$ cat src/rtl/adder_pkg.sv
// Shared definitions for the adder/comparator datapath: dispatch FSM states, op codes
// and field widths used by both the dispatcher and the result-select mux.
package adder_pkg;

   typedef enum logic [1:0] {
      StIdle,
      StExec,
      StHold
   } state_e;

   localparam logic OP_ADD = 1'b0;
   localparam logic OP_CMP = 1'b1;

   localparam int unsigned CMP_W     = 6;
   localparam int unsigned LAT_CNT_W = 4;

endpackage

$ cat src/rtl/operand_dispatch.sv
// Issues one operation into the combinational adder/comparator datapath, waits a fixed
// latency, then captures the mux result and holds it on a valid/ready output channel.
module operand_dispatch
   import adder_pkg::*;
#(
   parameter int unsigned N   = 16,
   parameter int unsigned LAT = 1
) (
   input  logic             clk,
   input  logic             rst_n,
   input  logic             in_valid,
   output logic             in_ready,
   input  logic [N-1:0]     in_a,
   input  logic [N-1:0]     in_b,
   input  logic             in_cin,
   input  logic             in_op,
   output logic [N-1:0]     add_a,
   output logic [N-1:0]     add_b,
   output logic             add_cin,
   output logic [CMP_W-1:0] cmp_a,
   output logic [CMP_W-1:0] cmp_b,
   output logic             sel,
   input  logic [N-1:0]     res_in,
   input  logic             co_in,
   output logic             out_valid,
   input  logic             out_ready,
   output logic [N-1:0]     out_res,
   output logic             out_co
);

   localparam logic [LAT_CNT_W-1:0] LatLoad = LAT_CNT_W'(LAT - 1);

   state_e               state_q, state_d;
   logic [LAT_CNT_W-1:0] cnt_q, cnt_d;
   logic [N-1:0]         add_a_q, add_a_d;
   logic [N-1:0]         add_b_q, add_b_d;
   logic                 add_cin_q, add_cin_d;
   logic                 sel_q, sel_d;
   logic [N-1:0]         out_res_q, out_res_d;
   logic                 out_co_q, out_co_d;
   logic                 out_valid_q, out_valid_d;

   always_comb begin
      state_d     = state_q;
      cnt_d       = cnt_q;
      add_a_d     = add_a_q;
      add_b_d     = add_b_q;
      add_cin_d   = add_cin_q;
      sel_d       = sel_q;
      out_res_d   = out_res_q;
      out_co_d    = out_co_q;
      out_valid_d = out_valid_q;
      unique case (state_q)
         StIdle: begin
            if (in_valid) begin
               add_a_d   = in_a;
               add_b_d   = in_b;
               add_cin_d = in_cin;
               sel_d     = in_op;
               cnt_d     = LatLoad;
               state_d   = StExec;
            end
         end
         StExec: begin
            if (cnt_q != '0) begin
               cnt_d = cnt_q - LAT_CNT_W'(1);
            end else begin
               out_res_d   = res_in;
               out_co_d    = co_in;
               out_valid_d = 1'b1;
               state_d     = StHold;
            end
         end
         StHold: begin
            if (out_ready) begin
               out_valid_d = 1'b0;
               state_d     = StIdle;
            end
         end
         default: state_d = StIdle;
      endcase
   end

   always_ff @(posedge clk or negedge rst_n) begin
      if (!rst_n) begin
         state_q     <= StIdle;
         cnt_q       <= '0;
         add_a_q     <= '0;
         add_b_q     <= '0;
         add_cin_q   <= 1'b0;
         sel_q       <= 1'b0;
         out_res_q   <= '0;
         out_co_q    <= 1'b0;
         out_valid_q <= 1'b0;
      end else begin
         state_q     <= state_d;
         cnt_q       <= cnt_d;
         add_a_q     <= add_a_d;
         add_b_q     <= add_b_d;
         add_cin_q   <= add_cin_d;
         sel_q       <= sel_d;
         out_res_q   <= out_res_d;
         out_co_q    <= out_co_d;
         out_valid_q <= out_valid_d;
      end
   end

   assign in_ready  = (state_q == StIdle);
   assign add_a     = add_a_q;
   assign add_b     = add_b_q;
   assign add_cin   = add_cin_q;
   // Comparator always sees the low operand bits; the mux decides whether they are used.
   assign cmp_a     = add_a_q[CMP_W-1:0];
   assign cmp_b     = add_b_q[CMP_W-1:0];
   assign sel       = sel_q;
   assign out_valid = out_valid_q;
   assign out_res   = out_res_q;
   assign out_co    = out_co_q;

endmodule

$ cat config.mk
export PLATFORM = ihp-sg13g2
export DESIGN_NAME = operand_dispatch
export DESIGN_NICKNAME = d
export VERILOG_FILES = /design/src/rtl/adder_pkg.sv /design/src/rtl/operand_dispatch.sv
export SDC_FILE = /design/constraint.sdc
export NUM_CORES = 1
export LEC_CHECK = 0
export BUFFER_PORTS_ARGS = -buffer_cell sg13g2_buf_2
export CELL_PAD_IN_SITES_DETAIL_PLACEMENT = 1
export CELL_PAD_IN_SITES_GLOBAL_PLACEMENT = 2
export CORE_UTILIZATION = 32
export CTS_BUF_LIST = sg13g2_buf_16
export DETAILED_ROUTE_END_ITERATION = 12
export HOLD_SLACK_MARGIN = 0.03
export PLACE_DENSITY = 0.93
export SETUP_SLACK_MARGIN = 0.15
export SYNTH_ARGS = -nofsm -noshare
export SYNTH_HDL_FRONTEND = slang
export SYNTH_SLANG_ARGS = --single-unit
$ cat constraint.sdc
create_clock -name clk -period 1.5 [get_ports clk]
set_input_delay 0.375 -clock clk [delete_from_list [all_inputs] [get_ports clk]]
set_output_delay 0.375 -clock clk [all_outputs]
set_load 0.01 [all_outputs]
==> results by group, run 1 <==
CTS
  – Buffer cell driving the clock tree root: sg13g2_buf_16
  – Clock buffer count from CTS: 17
  – Quantity of hold-fixing buffers added after cts: 0
  – CTS HTree Levels: 4
  – Number of resized instances in the post-cts repair step: 0
  – Worst-skew pair later-pin latency: around 0.21 ns
  – Post-CTS Setup Repair Bufs: 0
  – Worst-case clock buffer depth: 2
  – CTS clock-pin slew for the worst setup and hold paths: 0.02 ns
  – Clock tree from TritonCTS: done
  – TritonCTS Sinks: 58

Die
  – Area of the die: roughly 0.022 mm2
  – Well Taps: 0
  – Number of top-level design ports: 120
  – Area inside the core boundary: about 0.013 mm2
  – Die H: 150 um
  – Die span in x: roughly 150 um
  – Row cnt: 29
  – Starting density of the core: 0.335

STA
  – TNS Setup: 0 ns
  – Final count of hold timing violations: 0
  – RSZ-0062 raised after global routing: false
  – Final period demand of the worst path: 1.11 ns
  – Setup skew after layout: 0.00895 ns
  – Fin Hold WS: 0.310 ns
  – Worst Max-Slew Pin Slew: 0.225 ns
  – Pins over their fanout limit: 1
  – Worst Slack Setup Final: 0.389 ns
  – Final number of max-transition violations: 0
  – Worst slew margin relative to its limit: 0.910
  – F_max: 900 MHz
  – Final number of setup-violating endpoints: 0
  – Final worst path period share: 0.740

Hold path
  – Hold Path Class: reg2reg

Power
  – Max rail drop VDD: 0.00923 V
  – Static power due to leakage: 431 nW
  – Clock power frac: 0.304
  – Proportion of power drawn by combinational gates: 0.236
  – Switch share: 0.217
  – Part of the total power dissipated in sequential elements: 0.460
  – Net switching component of the power: 0.00159 W
  – Total power divided by cell area: ~1200 mW/mm2
  – Int Pwr: 0.00574 W

Finish
  – Number of antenna diodes: 0
  – Fillers: between 700 and 800
  – Most common cell after layout, fill and taps aside: sg13g2_buf_2
  – Synth-to-layout area growth: 44.8%
  – Top library cells by usage in the layout, fill and taps aside: sg13g2_buf_2, sg13g2_dfrbpq_1, sg13g2_mux2_1
  – Layout cell share with drive strength beyond 1: 0.467
  – Final core utilization: 0.486
  – Number of nets in the final layout: 353
  – Post-route cell area: 0.00608 mm2

Critical path
  – Chain of cells forming the critical path: nor4_2 > nand3_1 > buf_1 > mux2_1
  – Number of buffer and inverter stages on the critical path: 1
  – Largest fanout on the critical path: 8
  – Highest cell delay on the worst timing path: 0.22 ns
  – Type of destination of the critical path: flip-flop
  – Kind of critical path: reg2reg
  – Dominant delay contributor by cell family on the critical path: simple AND/OR/NAND/NOR gates
  – Arrival time reported for the critical path endpoint: roughly 1.2 ns
  – CP Data Required Time: between 1.5 and 2 ns
  – Cell with the largest stage delay on the worst path: sg13g2_dfrbpq_1
  – Category of the worst setup path launch point: flip-flop

Routing
  – Final Routed Wirelength: 9330 um
  – Count of TritonRoute iterations in the first routing pass: 3
  – Wirelength per Cell: 30.9 um
  – Vias: 1609
  – Starting DRT DRC Count: 64
  – Detail Route Antenna Nets: 0
  – Vias/cell: 5.33
  – Post-route DRC violation count: 0

Logic synthesis
  – Cell type contributing the most total cell area after synthesis: sg13g2_dfrbpq_1
  – Mapped Avg Cell Area: 26.9 um2
  – Post-synthesis sequential area ratio: 0.676
  – Synthesized netlist net count: 211
  – Primary flip-flop cell chosen by synthesis mapping: sg13g2_dfrbpq_1
  – Post-synth top area share: 0.676
  – Synth area leaders: sg13g2_dfrbpq_1, sg13g2_mux2_1, sg13g2_buf_1
  – Syn. warnings: 1
  – Flops & latches, synth: 58
  – Synthesized instance count: 156
  – Distinct cells, synth: 20
  – Combined area of all synthesized cells: ~0.0042 mm2

Place
  – Count of input and output buffers: 119
  – Placed Instance Area: 0.00528 mm2
  – Worst setup slack before clock tree synthesis: 0.349 ns
  – Gp weighted congestion: 0.538
  – Detail Placement HPWL: 7480 um

Global route
  – GRT Total Usage: 0.0572
  – Residual overflow from global routing: 0
  – Pin count of the biggest net entering global routing: 17
  – Number of global-route vias before repair: 1849
  – Number of antenna violations at the first check in global routing: 0
  – First-pass GRT wire length: 13700 um

Status
  – Result of the run: finished with violations
  – Violated checks: fanout limit

Flow run
  – Max-cap violations: 0
cell usage after synthesis (2+ instances only):
master,count
sg13g2_o21ai_1,6
sg13g2_a22oi_1,2
sg13g2_mux2_1,51
sg13g2_buf_1,12
sg13g2_dfrbpq_1,58
sg13g2_buf_2,3
sg13g2_nor3_1,2
sg13g2_inv_1,4
sg13g2_nor2_1,4
sg13g2_buf_4,2
sg13g2_or2_1,3
metal layers:
| metal | vias up | wire (um) | global-route usage |
|---|---|---|---|
| Metal5 | - | 0 | 0 |
| Metal4 | 0 | 0 | 0 |
| Metal3 | 0 | 4700 | 0.0991 |
| Metal2 | 739 | 4630 | 0.133 |
| Metal1 | 870 | - | - |
cell families (layout without fill, tap and decap cells):
kind of cell    after synthesis  count (layout)  share of synthesized area
flops                        58              58                      0.676
compound gates               11              11                     0.0268
simple gates                 14              14                     0.0315
mux                          51              51                      0.220
buf+inv                      22             168                     0.0449
metrics by stage:
step                instances  total power, W
finish                    302         0.00733
global route              302         0.00766
CTS                       302         0.00742
detailed placement        279         0.00515
global placement          279         0.00510
floorplan                 156         0.00431
worst paths after layout:
path                                    to      start  depth (start not counted)  slack [ns]
worst min register to register   out_valid  out_valid                          2        0.31
max in group asynchronous         add_b[2]      rst_n                          3        0.69
min in group asynchronous        add_b[11]      rst_n                          2        0.52
worst max-delay path            out_res[0]   cnt_q[0]                          4        0.39
worst min-delay path             out_valid  out_valid                          2        0.31
worst max register to register  out_res[0]   cnt_q[0]                          4        0.39
sequential cells by signal (all words and copies together), names as in the netlist, 2 cells and up:
| name | cells |
|---|---|
| add_a | 16 |
| out_res | 16 |
| add_b | 16 |
| cnt_q | 4 |
| state_q | 2 |
layout make-up:
class                           instances  area, um2  area share
Inverter                                4       21.8     0.00358
Sequential cell                        58       2840       0.467
Clock buffer                           17        771       0.127
Multi-Input combinational cell         76       1170       0.192
Clock inverter                          6       32.7     0.00537
Timing Repair Buffer                  141       1250       0.205
worst min-delay path, stage by stage (launching register included):
cell,delay [ns]
sg13g2_dfrbpq_1,0.17
sg13g2_inv_1,0.04
sg13g2_o21ai_1,0.06
power groups by stage:
stage / logic (W) / clock network (W) / registers, W
final: 0.00173 / 0.00223 / 0.00338
after global routing: 0.00187 / 0.00233 / 0.00346
after CTS: 0.00177 / 0.00226 / 0.00339
after detailed placement: 0.00176 / 0 / 0.00339
after global placement: 0.00172 / 0 / 0.00339
after floorplan: 0.000852 / 0 / 0.00346
Note: power is estimated with default switching activity, not from simulation.
==> run 2, diff against run 1 <==
--- a/config.mk
+++ b/config.mk
@@ -5,10 +5,11 @@
 export SDC_FILE = /design/constraint.sdc
 export NUM_CORES = 1
 export LEC_CHECK = 0
+export ABC_AREA = 1
 export BUFFER_PORTS_ARGS = -buffer_cell sg13g2_buf_2
 export CELL_PAD_IN_SITES_DETAIL_PLACEMENT = 1
 export CELL_PAD_IN_SITES_GLOBAL_PLACEMENT = 2
-export CORE_UTILIZATION = 32
+export CORE_UTILIZATION = 31
 export CTS_BUF_LIST = sg13g2_buf_16
 export DETAILED_ROUTE_END_ITERATION = 12
 export HOLD_SLACK_MARGIN = 0.03
==> constraint.sdc (replaced) <==
create_clock -name clk -period 1.09 [get_ports clk]
set_input_delay 0.2725 -clock clk [delete_from_list [all_inputs] [get_ports clk]]
set_output_delay 0.2725 -clock clk [all_outputs]
set_load 0.01 [all_outputs]
==> run 2 against run 1 <==
The run still ends with fanout limit unresolved. Final area rose by 5.3%. Clock power is 38% higher. Sequential cell count unchanged. Final cell count up 18%. Wire length increased by 9.4%. Power increased by 42%. Maximum frequency up 25%. Combinational power rose by 53%. Synthesized cell count is 28% higher. Critical path type unchanged.
==> results by group, run 2 <==
Power
  – Int Pwr: 0.00798 W (+39%)
  – Net switching component of the power: 0.00242 W (+52%)
  – Total power divided by cell area: 1620 mW/mm2 (+35%)
  – Clock power frac: 0.296 (-0.008)
  – Proportion of power drawn by combinational gates: 0.254 (+0.018)
  – Static power due to leakage: 491 nW (+14%)
  – Part of the total power dissipated in sequential elements: 0.451 (-0.009)
  – Max rail drop VDD: 0.0123 V (+34%)
  – Switch share: 0.233 (+0.0162)

Critical path
  – Type of destination of the critical path: flip-flop
  – Kind of critical path: reg2reg
  – Arrival time reported for the critical path endpoint: 0.97 ns (-0.23 ns)
  – Top cell by count, worst path: sg13g2_buf_4
  – Highest cell delay on the worst timing path: 0.22 ns (about the same)
  – Category of the worst setup path launch point: flip-flop
  – Launching instance or port of the critical path: state_q[0]
  – Register-to-Register Setup Slack: 0.20 ns (-0.19 ns)
  – Largest fanout on the critical path: 7 (-1)
  – Dominant delay contributor by cell family on the critical path: buffers and inverters
  – Cell with the largest stage delay on the worst path: sg13g2_dfrbpq_2
  – Count of cell instances traversed by the critical path: 7 (+3)
  – Setup crit end: out_res[4]
  – Reg2reg path depth: 7 (+3)
  – CP Data Required Time: 1.17 ns (-0.42 ns)
  – Reg2reg start: state_q[0]
  – Number of buffer and inverter stages on the critical path: 3 (+2)
  – End of the worst register-to-register path: out_res[4]
  – Chain of cells forming the critical path: inv_4 > nor2_2 > nand4_1 > buf_4 > buf_4 > nand2_1 > o21ai_1

Logic synthesis
  – Synth area leaders: sg13g2_dfrbpq_1, sg13g2_mux2_1, sg13g2_nand2_1
  – Post-synthesis sequential area ratio: 0.651 (-0.0251)
  – Synthesized instance count: 199 (+28%)
  – Flops & latches, synth: 58 (unchanged)
  – Mapped Avg Cell Area: 21.9 um2 (-19%)
  – Distinct cells, synth: 19 (-5.0%)
  – Synthesized netlist net count: 254 (+20%)
  – Syn. warnings: 1 (unchanged)
  – Cell type contributing the most total cell area after synthesis: sg13g2_dfrbpq_1
  – Primary flip-flop cell chosen by synthesis mapping: sg13g2_dfrbpq_1
  – Most common library cells after synthesis: sg13g2_dfrbpq_1, sg13g2_mux2_1, sg13g2_nand2_1
  – Post-synth top area share: 0.651 (-0.0251)
  – Cell with the most instances after synthesis: sg13g2_dfrbpq_1
  – Combined area of all synthesized cells: 0.00436 mm2 (+3.8%)

Routing
  – Vias: 1820 (+13%)
  – Wirelength per Cell: 28.7 um (-6.9%)
  – Count of TritonRoute iterations in the first routing pass: 4 (+1)
  – Detail Route Antenna Nets: 0 (unchanged)
  – Starting DRT DRC Count: 49 (-23%)
  – Final Routed Wirelength: 10200 um (+9.4%)
  – Post-route DRC violation count: 0 (unchanged)
  – Vias/cell: 5.13 (-3.8%)

Global route
  – Pin count of the biggest net entering global routing: 17 (unchanged)
  – GRT Total Usage: 0.0587 (+0.00153)
  – Number of antenna violations at the first check in global routing: 0 (unchanged)
  – First-pass GRT wire length: 14900 um (+9.4%)
  – Residual overflow from global routing: 0 (unchanged)
  – Number of global-route vias before repair: 2047 (+11%)

STA
  – Pins over their fanout limit: 1 (unchanged)
  – F_max: 1120 MHz (+25%)
  – Final number of max-transition violations: 0 (unchanged)
  – RSZ-0062 raised after global routing: true
  – Final worst path period share: 0.817 (+0.0767)
  – Final number of setup-violating endpoints: 0 (unchanged)
  – Worst Max-Slew Pin Slew: 0.226 ns (+0.00156 ns)
  – Final period demand of the worst path: 0.891 ns (-0.220 ns)
  – Final count of hold timing violations: 0 (unchanged)
  – TNS Setup: 0 ns (unchanged)
  – Setup skew after layout: 0.0108 ns (+0.00183 ns)
  – Worst slew margin relative to its limit: 0.910 (about the same)

Finish
  – Top library cells by usage in the layout, fill and taps aside: sg13g2_buf_2, sg13g2_dfrbpq_1, sg13g2_mux2_1
  – Fin cells: 355 (+18%)
  – Most common cell after layout, fill and taps aside: sg13g2_buf_2
  – Number of antenna diodes: 0 (unchanged)
  – Layout cell share with drive strength beyond 1: 0.456 (-0.0105)
  – Synth-to-layout area growth: 46.9%
  – Number of nets in the final layout: 406 (+15%)

Die
  – Well Taps: 0 (unchanged)
  – Number of top-level design ports: 120 (unchanged)
  – Die H: 154 um (+2.7%)
  – Row cnt: 31 (+6.9%)
  – Area of the die: 0.0236 mm2 (+5.5%)
  – Die span in x: 154 um (+2.7%)
  – Starting density of the core: 0.315 (-0.0202)
  – Area inside the core boundary: 0.0138 mm2 (+10%)

Hold path
  – Hold Path Class: in2reg
  – Source of the worst hold timing path: res_in[8]

CTS
  – Buffer cell driving the clock tree root: sg13g2_buf_16
  – Worst-case clock buffer depth: 2 (unchanged)
  – Worst-skew pair later-pin latency: 0.21 ns (about the same)
  – CTS clock-pin slew for the worst setup and hold paths: 0.02 ns (about the same)
  – Clock tree from TritonCTS: done
  – TritonCTS Sinks: 58 (unchanged)
  – CTS HTree Levels: 4 (unchanged)
  – Clock buffer count from CTS: 17 (unchanged)

Status
  – Violated checks: fanout limit
  – Result of the run: finished with violations

Place
  – Count of input and output buffers: 119 (unchanged)
  – Count of placed standard cells including taps: 324 (+16%)
  – Gp weighted congestion: 0.521 (-3.1%)
  – Detail Placement HPWL: 7840 um (+4.8%)

Flow run
  – Max-cap violations: 0 (unchanged)
==> run 2: cell types whose count changed after synthesis, moves of 2 or more <==
| cell | change |
|---|---|
| sg13g2_nor2_1 | -3 |
| sg13g2_mux2_1 | -17 |
| sg13g2_or2_1 | -3 |
| sg13g2_nand4_1 | +3 |
| sg13g2_nor2_2 | +3 |
| sg13g2_a22oi_1 | -2 |
| sg13g2_nand3_1 | +4 |
| sg13g2_inv_1 | +20 |
| sg13g2_buf_8 | +3 |
| sg13g2_nand2_1 | +25 |
| sg13g2_o21ai_1 | +13 |
==> run 2: stage by stage <==
step	worst slack [ns]	hold slack, ns	power (W)	area, um2	util
3_5_place_dp	0.112	0.282	0.00721	5480	0.396
2_1_floorplan	0.279	0.281	0.00603	4360	-
3_3_place_gp	0.170	0.278	0.00711	5480	0.396
6_report	0.199	0.233	0.0104	6410	0.463
4_1_cts	0.161	0.219	0.0104	6310	0.456
5_1_grt	0.143	0.226	0.0109	6410	0.463
==> run 2: cells by family after synthesis <==
kind of cell              after synthesis  share of synthesized area
DFF                                    58                      0.651
buffers and inverters                  44                     0.0824
and+or+nand+nor                        42                     0.0799
muxes                                  34                      0.141
AOI/OAI and AO/OA                      20                     0.0416
xor gates and xnor gates                1                    0.00333
==> run 2: what timing repair did <==
item / CTS / global route
setup buffers: 3 / 5
cloned: 0 / 0
resized for setup: 4 / 13
endpoints found under the setup margin: 13 / 29
hold buffers: 0 / 0
pin swaps: 1 / 5
==> run 2: power by group through the flow <==
stage               sequential, W  combinational, W  clock [W]
floorplan                 0.00480           0.00123          0
global placement          0.00467           0.00245          0
detailed placement        0.00470           0.00251          0
CTS                       0.00470           0.00257    0.00311
global route              0.00479           0.00287    0.00321
finish                    0.00468           0.00264    0.00307
==> run 2: cell type report <==
cell class	instances	area, um2
Fill cell	898	7430
Sequential cell	58	2840
Timing Repair Buffer	153	1450
Multi-Input combinational cell	97	1170
Clock buffer	17	771
Inverter	24	136
Clock inverter	6	32.7
==> run 2: worst min path at each step <==
stage / end / slack, ns / cells after the start
after detailed placement: out_res[1] / 0.28 / 2
after global routing: out_res[7] / 0.23 / 3
final: out_res[8] / 0.23 / 3
after global placement: out_res[8] / 0.28 / 2
after CTS: out_res[8] / 0.22 / 3
after floorplan: cnt_q[3] / 0.28 / 2
==> run 2: per-layer routing <==
layer	global-route usage	vias up	routed length, um
Metal1	-	999	-
Metal2	0.146	814	5550
Metal3	0.0948	7	4610
Metal4	0	0	44
Metal5	0	-	0
==> run 2: worst min-delay path, delay by kind of cell <==
family / cells / cell delay, ns
AO/OA/AOI/OAI: 1 / 0.05
buffers and inverters: 2 / 0.09
